`src/rtl/ucie_ctl_rx_pkg.sv`:
```
// Shared RDI link-state encodings, RX buffer FSM states and state-class helper.
package ucie_ctl_rx_pkg;

  localparam int unsigned STS_W = 4;

  localparam logic [STS_W-1:0] RDI_RESET     = 4'b0000;
  localparam logic [STS_W-1:0] RDI_ACTIVE    = 4'b0001;
  localparam logic [STS_W-1:0] RDI_PMNAK     = 4'b0011;
  localparam logic [STS_W-1:0] RDI_L1        = 4'b0100;
  localparam logic [STS_W-1:0] RDI_L2        = 4'b1000;
  localparam logic [STS_W-1:0] RDI_LINKRESET = 4'b1001;
  localparam logic [STS_W-1:0] RDI_LINKERROR = 4'b1010;
  localparam logic [STS_W-1:0] RDI_RETRAIN   = 4'b1011;
  localparam logic [STS_W-1:0] RDI_DISABLED  = 4'b1100;

  typedef enum logic [1:0] {
    IDLE   = 2'd0,
    ACTIVE = 2'd1,
    DRAIN  = 2'd2,
    FLUSH  = 2'd3
  } rx_fsm_e;

  // Link states after which buffered flits are meaningless and must be discarded
  function automatic logic is_flush_state(input logic [STS_W-1:0] sts);
    return (sts == RDI_RESET) || (sts == RDI_LINKRESET) ||
           (sts == RDI_LINKERROR) || (sts == RDI_DISABLED);
  endfunction

endpackage

```
`src/rtl/ucie_ctl_rdi_rx_buffer_if.sv`:
```
// RDI receive side and FDI delivery side of the RX buffer.
interface ucie_ctl_rdi_rx_buffer_if #(
  parameter int unsigned NBYTES = 8
);
  import ucie_ctl_rx_pkg::*;

  localparam int unsigned DW = NBYTES * 8;

  logic [STS_W-1:0] rdi_pl_state_sts;
  logic             rdi_pl_valid;
  logic [DW-1:0]    rdi_pl_data;
  logic             rdi_lp_irdy;
  logic             fdi_lp_irdy;
  logic [DW-1:0]    fdi_data;
  logic             fdi_data_valid;

  // PHY/adapter side: drives received flits and FDI ready
  modport master (
    output rdi_pl_state_sts, rdi_pl_valid, rdi_pl_data, fdi_lp_irdy,
    input  rdi_lp_irdy, fdi_data, fdi_data_valid
  );

  // Buffer side
  modport slave (
    input  rdi_pl_state_sts, rdi_pl_valid, rdi_pl_data, fdi_lp_irdy,
    output rdi_lp_irdy, fdi_data, fdi_data_valid
  );

endinterface

```
`src/rtl/ucie_ctl_sync_fifo.sv`:
```
// Single-clock first-word-fall-through FIFO with synchronous flush.
module ucie_ctl_sync_fifo #(
  parameter int unsigned WIDTH = 64,
  parameter int unsigned DEPTH = 16
) (
  input  logic                     clk,
  input  logic                     rst,
  input  logic                     flush,
  input  logic                     push,
  input  logic                     pop,
  input  logic [WIDTH-1:0]         wdata,
  output logic [WIDTH-1:0]         rdata,
  output logic [$clog2(DEPTH):0]   level,
  output logic                     full,
  output logic                     empty
);

  localparam int unsigned AW = $clog2(DEPTH);
  localparam int unsigned LW = AW + 1;

  logic [WIDTH-1:0] mem [DEPTH];
  logic [AW:0]      wr_ptr;
  logic [AW:0]      rd_ptr;
  logic             wr_en;
  logic             rd_en;

  // When full, a write is only possible if the head leaves in the same cycle
  assign wr_en = push & (~full | pop);
  assign rd_en = pop & ~empty;

  assign level = wr_ptr - rd_ptr;
  assign full  = (level == LW'(DEPTH));
  assign empty = (level == LW'(0));
  assign rdata = mem[rd_ptr[AW-1:0]];

  // Pointer update; the extra MSB distinguishes full from empty
  always_ff @(posedge clk) begin
    if (rst || flush) begin
      wr_ptr <= '0;
      rd_ptr <= '0;
    end else begin
      if (wr_en) wr_ptr <= wr_ptr + LW'(1);
      if (rd_en) rd_ptr <= rd_ptr + LW'(1);
    end
  end

  // Storage write; contents deliberately not reset
  always_ff @(posedge clk) begin
    if (wr_en) mem[wr_ptr[AW-1:0]] <= wdata;
  end

endmodule

```
`src/rtl/ucie_ctl_rdi_rx_buffer.sv`:
```
// RX buffer between PHY RDI receive path and adapter FDI: link-state gated FIFO with drop accounting.
module ucie_ctl_rdi_rx_buffer
  import ucie_ctl_rx_pkg::*;
#(
  parameter int unsigned NBYTES    = 8,
  parameter int unsigned DEPTH     = 16,
  parameter int unsigned AF_THRESH = 12,
  parameter int unsigned DROP_CW   = 8
) (
  input  logic                     i_clk,
  input  logic                     i_rst,
  ucie_ctl_rdi_rx_buffer_if.slave  rx,
  input  logic                     i_clr_overflow,
  output logic                     o_overflow_detected,
  output logic [DROP_CW-1:0]       o_drop_count,
  output logic [$clog2(DEPTH):0]   o_fifo_level,
  output logic [1:0]               o_rx_state
);

  localparam int unsigned DW = NBYTES * 8;
  localparam int unsigned LW = $clog2(DEPTH) + 1;

  rx_fsm_e          state;
  rx_fsm_e          state_nxt;
  logic             push;
  logic             pop;
  logic             drop;
  logic             flush;
  logic             full;
  logic             empty;
  logic [LW-1:0]    level;
  logic [DW-1:0]    head;
  logic [STS_W-1:0] sts;

  assign sts   = rx.rdi_pl_state_sts;
  assign push  = rx.rdi_pl_valid & (state == ACTIVE);
  assign flush = (state == FLUSH);
  assign pop   = rx.fdi_data_valid & rx.fdi_lp_irdy;
  assign drop  = push & full & ~pop;

  assign rx.fdi_data_valid = ~empty & ((state == ACTIVE) | (state == DRAIN));
  assign rx.fdi_data       = rx.fdi_data_valid ? head : '0;
  assign rx.rdi_lp_irdy    = (level < LW'(AF_THRESH)) & (state == ACTIVE);

  assign o_fifo_level = level;
  assign o_rx_state   = 2'(state);

  ucie_ctl_sync_fifo #(
    .WIDTH (DW),
    .DEPTH (DEPTH)
  ) u_fifo (
    .clk   (i_clk),
    .rst   (i_rst),
    .flush (flush),
    .push  (push),
    .pop   (pop),
    .wdata (rx.rdi_pl_data),
    .rdata (head),
    .level (level),
    .full  (full),
    .empty (empty)
  );

  // FSM state register
  always_ff @(posedge i_clk) begin
    if (i_rst) state <= IDLE;
    else       state <= state_nxt;
  end

  // Next state: flush-class status beats ACTIVE status beats drain completion
  always_comb begin
    state_nxt = state;
    case (state)
      IDLE: begin
        if (sts == RDI_ACTIVE) state_nxt = ACTIVE;
      end
      ACTIVE: begin
        if (is_flush_state(sts))    state_nxt = FLUSH;
        else if (sts != RDI_ACTIVE) state_nxt = DRAIN;
      end
      DRAIN: begin
        if (is_flush_state(sts))    state_nxt = FLUSH;
        else if (sts == RDI_ACTIVE) state_nxt = ACTIVE;
        else if (empty)             state_nxt = IDLE;
      end
      FLUSH:   state_nxt = IDLE;
      default: state_nxt = IDLE;
    endcase
  end

  // Sticky overflow and saturating drop count; a drop in the clear cycle survives the clear
  always_ff @(posedge i_clk) begin
    if (i_rst || flush) begin
      o_overflow_detected <= 1'b0;
      o_drop_count        <= '0;
    end else if (i_clr_overflow) begin
      o_overflow_detected <= drop;
      o_drop_count        <= DROP_CW'(drop);
    end else if (drop) begin
      o_overflow_detected <= 1'b1;
      if (o_drop_count != '1) o_drop_count <= o_drop_count + DROP_CW'(1);
    end
  end

endmodule

```
`src/flat_wrapper.sv`:
```
// flat-port wrapper written by rule: the top's interface ports become plain ports
module ucie_ctl_rdi_rx_buffer_flat import ucie_ctl_rx_pkg::*;
#(
  parameter int unsigned NBYTES    = 8,
  parameter int unsigned DEPTH     = 16,
  parameter int unsigned AF_THRESH = 12,
  parameter int unsigned DROP_CW   = 8
)
  (i_clk, i_rst, i_clr_overflow, o_overflow_detected, o_drop_count, o_fifo_level, o_rx_state, rx_rdi_pl_state_sts, rx_rdi_pl_valid, rx_rdi_pl_data, rx_fdi_lp_irdy, rx_rdi_lp_irdy, rx_fdi_data, rx_fdi_data_valid);
  ucie_ctl_rdi_rx_buffer_if #(.NBYTES(NBYTES)) rx_i ();
  input  logic i_clk;
  input  logic i_rst;
  input  logic i_clr_overflow;
  output logic o_overflow_detected;
  output logic [DROP_CW-1:0] o_drop_count;
  output logic [$clog2(DEPTH):0] o_fifo_level;
  output logic [1:0] o_rx_state;
  input wire logic [$bits(rx_i.rdi_pl_state_sts)-1:0] rx_rdi_pl_state_sts;
  input wire logic [$bits(rx_i.rdi_pl_valid)-1:0] rx_rdi_pl_valid;
  input wire logic [$bits(rx_i.rdi_pl_data)-1:0] rx_rdi_pl_data;
  input wire logic [$bits(rx_i.fdi_lp_irdy)-1:0] rx_fdi_lp_irdy;
  output wire logic [$bits(rx_i.rdi_lp_irdy)-1:0] rx_rdi_lp_irdy;
  output wire logic [$bits(rx_i.fdi_data)-1:0] rx_fdi_data;
  output wire logic [$bits(rx_i.fdi_data_valid)-1:0] rx_fdi_data_valid;
  assign rx_i.rdi_pl_state_sts = rx_rdi_pl_state_sts;
  assign rx_i.rdi_pl_valid = rx_rdi_pl_valid;
  assign rx_i.rdi_pl_data = rx_rdi_pl_data;
  assign rx_i.fdi_lp_irdy = rx_fdi_lp_irdy;
  assign rx_rdi_lp_irdy = rx_i.rdi_lp_irdy;
  assign rx_fdi_data = rx_i.fdi_data;
  assign rx_fdi_data_valid = rx_i.fdi_data_valid;
  ucie_ctl_rdi_rx_buffer #(.NBYTES(NBYTES), .DEPTH(DEPTH), .AF_THRESH(AF_THRESH), .DROP_CW(DROP_CW)) u_core (.i_clk(i_clk), .i_rst(i_rst), .rx(rx_i), .i_clr_overflow(i_clr_overflow), .o_overflow_detected(o_overflow_detected), .o_drop_count(o_drop_count), .o_fifo_level(o_fifo_level), .o_rx_state(o_rx_state));
endmodule
```
`config.mk`:
```
export PLATFORM = ihp-sg13g2
export DESIGN_NAME = ucie_ctl_rdi_rx_buffer_flat
export DESIGN_NICKNAME = d
export VERILOG_FILES = /design/src/rtl/ucie_ctl_rx_pkg.sv /design/src/rtl/ucie_ctl_rdi_rx_buffer_if.sv /design/src/rtl/ucie_ctl_sync_fifo.sv /design/src/rtl/ucie_ctl_rdi_rx_buffer.sv /design/src/flat_wrapper.sv
export SDC_FILE = /design/constraint.sdc
export NUM_CORES = 1
export LEC_CHECK = 0
export ABC_AREA = 1
export BUFFER_PORTS_ARGS = -buffer_cell sg13g2_buf_2
export CORE_MARGIN = 24
export CORE_UTILIZATION = 55
export CTS_BUF_LIST = sg13g2_buf_8
export CTS_CLUSTER_SIZE = 7
export DETAILED_ROUTE_END_ITERATION = 6
export GPL_ROUTABILITY_DRIVEN = 0
export PLACE_DENSITY = 0.74
export SLEW_MARGIN = 10
export SYNTH_ARGS = -nofsm -noshare
export SYNTH_HDL_FRONTEND = slang
export SYNTH_HIERARCHICAL = 1
export SYNTH_SLANG_ARGS = --single-unit
export TNS_END_PERCENT = 1
```
`constraint.sdc`:
```
create_clock -name i_clk -period 5.7 [get_ports i_clk]
set_input_delay 1.14 -clock i_clk [delete_from_list [all_inputs] [get_ports i_clk]]
set_output_delay 1.14 -clock i_clk [all_outputs]
set_load 0.1 [all_outputs]
```
==> impl_metrics.csv, run 1 <==
group,metric,value,unit
synth,synth_top_area_share,47.69,%
layout,final_nets,8535,
floorplanning,dieArea,240700,sq um
synth,syn_avg_cell_area,15.64,sq um
drt,drcViolationCount,0,
setup_path,crit_arrival,3.23,ns
clock_network,cts_tree,"built",
pwr,switching_share,18.02,%
status,violations,"max-fanout violations",
setup_path,reg2reg_slack,2.03,ns
synth,yosysSeqAreaShare,47.69,%
floorplanning,rows,116,
timing,finalHoldViolCount,0,
timing,drv_slew,0,
clock_network,holdBufCountCts,0,
setup_path,worstSetupStartpointType,"flop",
timing,tightestPinTransition,0.9706,ns
pwr,p_seq_share,63.7,%
pwr,p_switching,3018,uW
setup_path,r2r-end,"u_core/u_fifo/mem[4][23]",
setup_path,rr_worst_depth,29,
min_path,holdPathStages,2,
pwr,power_density,144.7,nW/um^2
global_route,gr-total-overflow,0,
layout,final_common_cell,"nand2_1",
global_route,antenna_found_initial,0,
placed_design,dp_hpwl,176700,um
synth,synth_seq_cells,1049,
setup_path,cp-end-kind,"output pin",
drt,drtPass1Iterations,5,
synth,yosys_warnings,5,
drt,drtAntennaViolNets,0,
layout,layout-area-overhead-vs-synth,7.469,%
synth,synth_top_area_cell,"dfrbpq_1",
timing,fin_crit_sh,76.70,%
global_route,grt_pass1_wl,350400,um
timing,drv_fanout,1,
global_route,grt_max_degree,17,
status,status,"complete, but fails checks",
layout,final_cell_mix,"nand2_1 (2039), nand2_2 (1148), dfrbpq_1 (1049), tiehi (1049), buf_1 (745)",
global_route,grt_pass1_vias,47710,
drt,via_per_inst,5.619,
min_path,min_from,"u_core/u_fifo/mem[14][33]",
floorplanning,die_h,490.6,um
clock_network,clock_latency,0.46,ns
run,drv_cap,0,
drt,vias,47600,
timing,relSlewSlack,61.29,%
pwr,peakVddDrop,12560,uV
global_route,track_usage,12.20,%
synth,synthesis.area,107800,sq um
min_path,hold_path_class,"flop to flop",
placed_design,port_buffers,154,
clock_network,cts_resized,0,
layout,drive_above_1_share,18.57,%
clock_network,numCtsBuffers,199,
setup_path,critPathMaxFanout,8,
timing,setup_viol,0,
layout,nFillCells,10540,
clock_network,cts_sinks,1049,
clock_network,clkTransAtPathRegs,0.03,ns
synth,synth_cells,6889,
clock_network,htree_num_levels,5,
clock_network,post_cts.repair.setup_buffers,0,
timing,finalClockSkew,0.01341,ns
timing,whs,0.2915,ns
synth,yosys-top-cells-area,"dfrbpq_1 (48%), nand2_1 (14%), nand2_2 (12%), buf_8 (6.0%), o21ai_1 (4.3%)",
timing,rsz0062_at_grt,"false",
timing,finalCriticalPeriod,4.372,ns
placed_design,placed_cells,8261,
setup_path,cp.required,4.56,ns
min_path,holdPathEnd,"u_core/u_fifo/mem[14][33]",
layout,instances_no_fill,8471,
floorplanning,die_width,490.6,um
drt,drt_wl_total,232600,um
synth,ys_types,31,
floorplanning,initial_core_util,55.53,%
layout,diodes,0,
layout,utilization,59.67,%
pwr,intPower,13730,uW
setup_path,worstSetupPathType,"flop to output pin",
floorplanning,pin_count,155,
floorplanning,tapCellCount,0,
pwr,total_leakage_power,5.423,uW
drt,drt_iter0_markers,2587,
floorplanning,core-area,194100,sq um
timing,fmax,0.2287,GHz
pwr,power_frac_clock,28.2,%
clock_network,clockBufferDepth,4,
pwr,power.total,16750,uW
drt,wl_per_cell,27.46,um
setup_path,crit-reg2reg-launch,"u_core/u_fifo/wr_ptr[1]",
pwr,power_frac_comb,8.1,%
timing,tns,0,ns
clock_network,clockRootBuffer,"buf_8",
[synth_stat cells]
cell type and number:
xor2_1 4, nand2_2 1148, nand3_1 372, or2_1 1
nor2b_1 77, nand3b_1 13, and2_1 23, buf_8 275
inv_2 3, inv_1 359, xnor2_1 11, o21ai_1 508
inv_8 1, nor3_1 1, buf_1 219, buf_16 66
nor2b_2 19, a22oi_1 41, nand2_1 2039, nand4_1 17
nand2b_1 101, buf_2 21, nor2_2 6, a21o_1 1
a21oi_1 406, nor3_2 3, dfrbpq_1 1049, buf_4 21
tiehi 2, inv_4 2, nor2_1 80
[cell type report]
cell class                      instances  area (sq um)  share of cell area [%]
Multi-Input combinational cell       4871         42770                   36.93
Timing Repair Buffer                  927          7080                   6.114
Clock buffer                          209          4930                   4.257
Tie cell                             1049          7613                   6.574
Sequential cell                      1049         51390                   44.38
Clock inverter                          1         5.443                0.004701
Inverter                              365          2016                   1.741
[layer usage]
metal	track usage (%)	wire length, um
Metal5	0	239
Metal4	0.2876	9684
Metal3	20.27	106200
Metal2	29.06	116500
[how the worst max path moves through the flow]
stage / startpoint / to / cells after the start
2_1_floorplan: u_core/u_fifo/wr_ptr[1] / rx_fdi_data[10] / 17
3_3_place_gp: flop / rx_fdi_data[45] / 17
3_5_place_dp: flop / rx_fdi_data[45] / 17
4_1_cts: flop / rx_fdi_data[45] / 17
5_1_grt: flop / rx_fdi_data[45] / 17
6_report: flop / rx_fdi_data[45] / 17
[logic make-up (layout without fill, tap and decap cells)]
| kind of cell | after synthesis | in the layout | share of synthesized area (%) |
|---|---|---|---|
| AO/OA/AOI/OAI | 956 | 956 | 8.120 |
| buffers and inverters | 967 | 1502 | 12.60 |
| flip-flops | 1049 | 1049 | 47.69 |
| XOR/XNOR | 15 | 15 | 0.2021 |
| other | 2 | 1049 | 0.01347 |
| AND/OR/NAND/NOR | 3900 | 3900 | 31.37 |
[sequential cells by signal, summed over array words and instances (netlist names), named ones only]
name and cells:
u_core/o_drop_count 8, u_core/o_overflow_detected 1, u_core/o_rx_state 2, u_core/u_fifo/mem 1024, u_core/u_fifo/rd_ptr 5, u_core/u_fifo/wr_ptr 5
[critical path, cell delays in order, from the launching register on]
cell	delay [ns]
dfrbpq_1	0.24
buf_1	0.19
buf_1	0.19
buf_1	0.16
buf_1	0.18
buf_1	0.19
buf_1	0.16
buf_1	0.18
buf_1	0.16
buf_1	0.17
buf_1	0.19
nand2_1	0.08
nand3_1	0.06
nand3_1	0.08
and2_1	0.08
a22oi_1	0.09
nor2b_1	0.12
buf_2	0.23
[stage by stage]
| step | setup WS, ns | instance area (sq um) |
|---|---|---|
| floorplan | 1.177 | 115400 |
| global placement | 1.890 | 110900 |
| detailed placement | 1.827 | 110900 |
| CTS | 1.296 | 115800 |
| global route | 0.9730 | 115800 |
| finish | 1.328 | 115800 |
[power groups by stage]
stage,registers [uW],clock network [uW],logic (uW)
detailed placement,10800,0,1340
finish,10700,4730,1360
CTS,10700,4710,1350
global placement,10700,0,1310
global route,10700,5000,1490
floorplan,10700,0,1140
(Power assumes the default switching activity.)
==> inputs of run 2 (changes only) <==
==> constraint.sdc (replaced) <==
create_clock -name i_clk -period 4.54 [get_ports i_clk]
set_input_delay 0.908 -clock i_clk [delete_from_list [all_inputs] [get_ports i_clk]]
set_output_delay 0.908 -clock i_clk [all_outputs]
set_load 0.1 [all_outputs]
==> impl_metrics.csv, run 2 (synthesis gave the netlist of run 1 again) <==
group,metric,value,unit
min_path,holdPathStages,2,
layout,largest_reg_flops,1024,
floorplanning,dieArea,240700,sq um
timing,finalHoldViolCount,0,
global_route,grt_max_degree,17,
floorplanning,die_h,490.6,um
drt,drt_iter0_markers,2456,
layout,final_nets,8574,
setup_path,cp-end-kind,"output pin",
placed_design,dp_hpwl,176100,um
clock_network,htree_num_levels,5,
floorplanning,core-area,194100,sq um
clock_network,clockBufferDepth,4,
drt,drt-metal2-wl,114600,um
global_route,antenna_found_initial,0,
setup_path,cp.required,3.63,ns
timing,whs,0.2898,ns
status,violations,"max-fanout violations",
placed_design,placed_cell_area,111200,sq um
clock_network,post_cts.repair.setup_buffers,0,
timing,fmax,0.2585,GHz
timing,setup_viol,0,
timing,tightestPinTransition,1.053,ns
min_path,min_from,"u_core/u_fifo/mem[8][41]",
layout,layout-area-overhead-vs-synth,7.761,%
floorplanning,pin_count,155,
run,drv_cap,0,
placed_design,placed_cells,8300,
layout,regArea,51390,sq um
global_route,track_usage,12.03,%
setup_path,crit_arrival,2.96,ns
pwr,peakVddDrop,16330,uV
floorplanning,initial_core_util,55.53,%
global_route,grt_pass1_vias,48020,
floorplanning,rows,116,
floorplanning,die_width,490.6,um
setup_path,rr_worst_depth,20,
min_path,holdPathEnd,"u_core/u_fifo/mem[8][41]",
layout,nFillCells,10570,
layout,instances_no_fill,8510,
drt,drtAntennaViolNets,0,
drt,metal4RoutedLength,8821,um
layout,final_cell_mix,"nand2_1 (2039), nand2_2 (1148), dfrbpq_1 (1049), tiehi (1049), buf_1 (767)",
timing,drv_fanout,1,
setup_path,reg2reg_slack,0.97,ns
clock_network,holdBufCountCts,0,
timing,fin_crit_sh,85.21,%
drt,vias,47390,
layout,stdcell_area,116100,sq um
clock_network,numCtsBuffers,199,
timing,relSlewSlack,57.99,%
global_route,gr-total-overflow,0,
setup_path,crit-reg2reg-launch,"u_core/u_fifo/wr_ptr[1]",
global_route,grt_pass1_wl,346400,um
clock_network,clock_latency,0.47,ns
timing,finalCriticalPeriod,3.868,ns
clock_network,cts_resized,0,
setup_path,worstSetupStartpointType,"flop",
timing,rsz0062_at_grt,"false",
pwr,power_density,181.2,nW/um^2
status,status,"complete, but fails checks",
floorplanning,tapCellCount,0,
clock_network,cts_sinks,1049,
min_path,hold_path_class,"flop to flop",
drt,via_per_inst,5.569,
pwr,power.total,21030,uW
clock_network,cts_tree,"built",
drt,drcViolationCount,0,
clock_network,clockRootBuffer,"buf_8",
timing,tns,0,ns
timing,drv_slew,0,
clock_network,clkTransAtPathRegs,0.03,ns
drt,wl_per_cell,26.94,um
drt,wl_metal3,105800,um
setup_path,r2r-end,"u_core/u_fifo/mem[4][37]",
layout,diodes,0,
setup_path,worstSetupPathType,"flop to output pin",
setup_path,critPathMaxFanout,8,
pwr,total_leakage_power,5.396,uW
layout,drive_above_1_share,18.68,%
timing,finalClockSkew,0.01327,ns
drt,drt_wl_total,229200,um
layout,multi_input_area,42770,sq um
placed_design,port_buffers,154,
drt,drtPass1Iterations,5,
layout,final_common_cell,"nand2_1",
[run 2: worst max path at each step]
stage                                       start                  endpoint  cells after the start
after floorplan           u_core/u_fifo/wr_ptr[1]           rx_fdi_data[10]                     17
after global placement    u_core/u_fifo/wr_ptr[1]  u_core/u_fifo/mem[4][28]                     25
after detailed placement  u_core/u_fifo/wr_ptr[1]  u_core/u_fifo/mem[4][34]                     20
after CTS                 u_core/u_fifo/wr_ptr[1]           rx_fdi_data[44]                     16
after global routing                         flop           rx_fdi_data[23]                     15
final                                        flop           rx_fdi_data[30]                     13
[run 2: metal layers]
metal	share of wire [%]	global-route usage (%)
Metal2	50	28.28
Metal3	46	20.29
Metal4	3.8	0.2688
Metal5	0.020	0
[run 2: through the flow]
step	util [%]	setup slack, ns
6_report	59.84	0.6716
3_5_place_dp	57.29	0.9904
3_3_place_gp	57.29	1.042
2_1_floorplan	-	0.2494
4_1_cts	59.84	0.6129
5_1_grt	59.84	0.3664
[run 2: critical path, stage by stage (launching register included)]
cell,delay [ns]
dfrbpq_1,0.28
buf_1,0.21
buf_1,0.24
buf_1,0.21
buf_1,0.18
buf_1,0.21
buf_1,0.21
buf_1,0.20
o21ai_1,0.11
o21ai_1,0.10
a22oi_1,0.07
o21ai_1,0.12
nor2b_1,0.13
buf_2,0.23
[run 2: area by class of cell]
class | instances | share of cell area [%]
flip-flops and latches | 1049 | 44.26
clock inverters | 1 | 0.004688
clock buffers | 209 | 4.246
repair buffers | 966 | 6.368
tie cells | 1049 | 6.557
multi-input cells | 4871 | 36.83
inverters | 365 | 1.736
[run 2: report_power, final]
group / internal [uW] / switching [uW]
sequential: 13200 / 238
combinational: 692 / 1030
clock: 3390 / 2520
total: 17200 / 3800
==> inputs of run 3 (changes only) <==
--- a/config.mk
+++ b/config.mk
@@ -5,15 +5,14 @@
 export SDC_FILE = /design/constraint.sdc
 export NUM_CORES = 1
 export LEC_CHECK = 0
-export ABC_AREA = 1
 export BUFFER_PORTS_ARGS = -buffer_cell sg13g2_buf_2
 export CORE_MARGIN = 24
-export CORE_UTILIZATION = 55
+export CORE_UTILIZATION = 62
 export CTS_BUF_LIST = sg13g2_buf_8
 export CTS_CLUSTER_SIZE = 7
 export DETAILED_ROUTE_END_ITERATION = 6
 export GPL_ROUTABILITY_DRIVEN = 0
-export PLACE_DENSITY = 0.74
+export PLACE_DENSITY = 0.83
 export SLEW_MARGIN = 10
 export SYNTH_ARGS = -nofsm -noshare
 export SYNTH_HDL_FRONTEND = slang
==> impl_metrics.csv, run 3 <==
group,metric,value,unit
synth,synth_cells,3020,
layout,drive_above_1_share,9.525,%
pwr,peakVddDrop,3384,uV
layout,multi_input_area,33450,sq um
setup_path,crit_arrival,3.14,ns
placed_design,port_buffers,154,
pwr,power_frac_comb,5.4,%
layout,diodes,0,
synth,ys_types,35,
timing,relSlewSlack,78.51,%
floorplanning,dieArea,186700,sq um
placed_design,dp_hpwl,112400,um
floorplanning,die_width,432.1,um
global_route,grt_pass1_wl,229600,um
timing,finalHoldViolCount,0,
setup_path,slowest_delay,0.36,ns
pwr,p_switching,3069,uW
layout,final_nets,4568,
synth,yosysMostFrequentCell,"dfrbpq_1",
timing,finalClockSkew,0.01361,ns
clock_network,cts_resized,0,
global_route,track_usage,10.31,%
timing,drv_slew,0,
setup_path,timing.critical_path.buf_inv,5,
min_path,holdPathStages,2,
clock_network,holdBufCountCts,0,
pwr,total_leakage_power,3.355,uW
layout,layout-area-overhead-vs-synth,11.53,%
pwr,p_seq_share,65.1,%
synth,yosys_warnings,5,
clock_network,cts_tree,"built",
floorplanning,core-area,145200,sq um
floorplanning,die_h,432.1,um
drt,wl_per_cell,33.78,um
setup_path,cp-end-kind,"output pin",
global_route,grt_max_degree,17,
min_path,hold_path_class,"flop to flop",
setup_path,cp_slowest_cell,"buf_1",
global_route,antenna_found_initial,0,
setup_path,critPathMaxFanout,8,
status,violations,"max-fanout violations",
setup_path,rr_worst_depth,15,
layout,instances_no_fill,4504,
floorplanning,initial_core_util,63.03,%
pwr,power_frac_clock,29.5,%
global_route,grt_pass1_vias,29870,
synth,synth_top_area_cell,"dfrbpq_1",
setup_path,crit_family,"buffers and inverters",
setup_path,crit_chain,"nand2b_2 -> nor3_2 -> buf_1 -> or4_1 -> nand4_1 -> and2_1 -> nor2_1 -> buf_1 -> buf_1 -> buf_1 -> and2_1 -> buf_2",
clock_network,clock_latency,0.45,ns
clock_network,clkTransAtPathRegs,0.03,ns
setup_path,worstSetupStartpointType,"flop",
global_route,gr-total-overflow,0,
pwr,power_density,193.0,nW/um^2
clock_network,numCtsBuffers,199,
synth,synth_comb_area_leader,"multiplexers",
timing,whs,0.3152,ns
synth,synth_top_flop_cell,"dfrbpq_1",
layout,largest_reg_flops,1024,
synth,synth-xor-area-share,0.1587,%
timing,tightestPinTransition,0.5387,ns
clock_network,clockRootBuffer,"buf_8",
timing,rsz0062_at_grt,"false",
floorplanning,pin_count,155,
layout,regArea,51390,sq um
synth,yosysSeqAreaShare,56.17,%
pwr,intPower,16620,uW
timing,tns,0,ns
synth,synth_commonest_cells,"dfrbpq_1 (1049), mux2_1 (1036), mux4_1 (320)",
synth,synth_top_area_share,56.17,%
synth,synth_compound_area_share,0.5434,%
pwr,switching_share,15.58,%
drt,drcViolationCount,0,
timing,fmax,0.2469,GHz
drt,drt_iter0_markers,1121,
layout,nFillCells,5799,
run,drv_cap,0,
clock_network,post_cts.repair.setup_buffers,0,
drt,vias,26890,
clock_network,cts_sinks,1049,
setup_path,cp.required,3.63,ns
layout,final_cell_mix,"dfrbpq_1 (1049), tiehi (1049), mux2_1 (1036)",
timing,fin_crit_sh,89.20,%
drt,drtPass1Iterations,6,
timing,setup_viol,0,
drt,drt_wl_total,152100,um
drt,drtAntennaViolNets,0,
floorplanning,tapCellCount,0,
synth,synth-simple-area-share,1.983,%
timing,finalCriticalPeriod,4.050,ns
synth,syn_avg_cell_area,30.29,sq um
placed_design,placed_cells,4294,
drt,via_per_inst,5.971,
setup_path,worstSetupPathType,"flop to output pin",
status,status,"complete, but fails checks",
synth,muxShareOfSynthArea,33.87,%
timing,drv_fanout,1,
floorplanning,rows,100,
synth,synthesis.area,91480,sq um
setup_path,crit_top_cell,"buf_1",
clock_network,clockBufferDepth,4,
synth,yosys-top-cells-area,"dfrbpq_1 (56%), mux2_1 (21%), mux4_1 (13%), buf_16 (4.6%), buf_1 (1.7%)",
clock_network,htree_num_levels,5,
setup_path,crit_cells,12,
synth,synth_seq_cells,1049,
## run 3: final timing paths
kind,start,to,slack [ns]
worst max-delay path,u_core/u_fifo/wr_ptr[0],rx_fdi_data[46],0.49
worst min-delay path,u_core/o_overflow_detected,u_core/o_overflow_detected,0.32
worst max register to register,u_core/u_fifo/wr_ptr[0],u_core/u_fifo/mem[8][62],0.96
worst min register to register,u_core/o_overflow_detected,u_core/o_overflow_detected,0.32
## run 3: kinds of logic (layout without fill, tap and decap cells)
kind of cell	Yosys count	in the layout
buffers and inverters	362	799
flip-flops	1049	1049
other	2	1049
XOR/XNOR	10	10
AND/OR/NAND/NOR	196	196
multiplexers	1356	1356
AO/OA/AOI/OAI	45	45
## run 3: area by class of cell
type / instances / area share (%)
multi-input combinational: 1607 / 32.78
timing repair buffer: 576 / 4.485
tie: 1049 / 7.462
clock inverter: 1 / 0.005335
inverter: 13 / 0.06935
sequential: 1049 / 50.37
clock buffer: 209 / 4.832
## run 3: worst register-to-register path: cells and delay by family, from the launching register on
family	cells	stage delay, ns
multiplexers	1	0.23
AO/OA/AOI/OAI	1	0.38
AND/OR/NAND/NOR	8	1.38
flip-flops	1	0.23
buffers and inverters	5	1.23
## run 3: metal layers
| layer | wire (um) | track usage [%] |
|---|---|---|
| Metal2 | 81750 | 24.68 |
| Metal3 | 69170 | 17.22 |
| Metal4 | 1217 | 0 |
| Metal5 | 0 | 0 |
## run 3: through the flow
stage | instance area (sq um) | util, % | setup slack (ns) | power, uW
global placement | 97100 | 66.89 | 1.116 | 13990
CTS | 102000 | 70.29 | 0.4313 | 19690
detailed placement | 97100 | 66.89 | 0.9558 | 14000
global route | 102000 | 70.29 | 0.1704 | 20130
floorplan | 99080 | - | 0.8585 | 13710
finish | 102000 | 70.29 | 0.4905 | 19700
## run 3: power by group through the flow
stage / combinational (uW) / sequential, uW / clock, uW
after floorplan: 800 / 12900 / 0
after global placement: 1040 / 12900 / 0
after detailed placement: 1050 / 12900 / 0
after CTS: 1060 / 12800 / 5810
after global routing: 1160 / 12800 / 6140
final: 1060 / 12800 / 5810
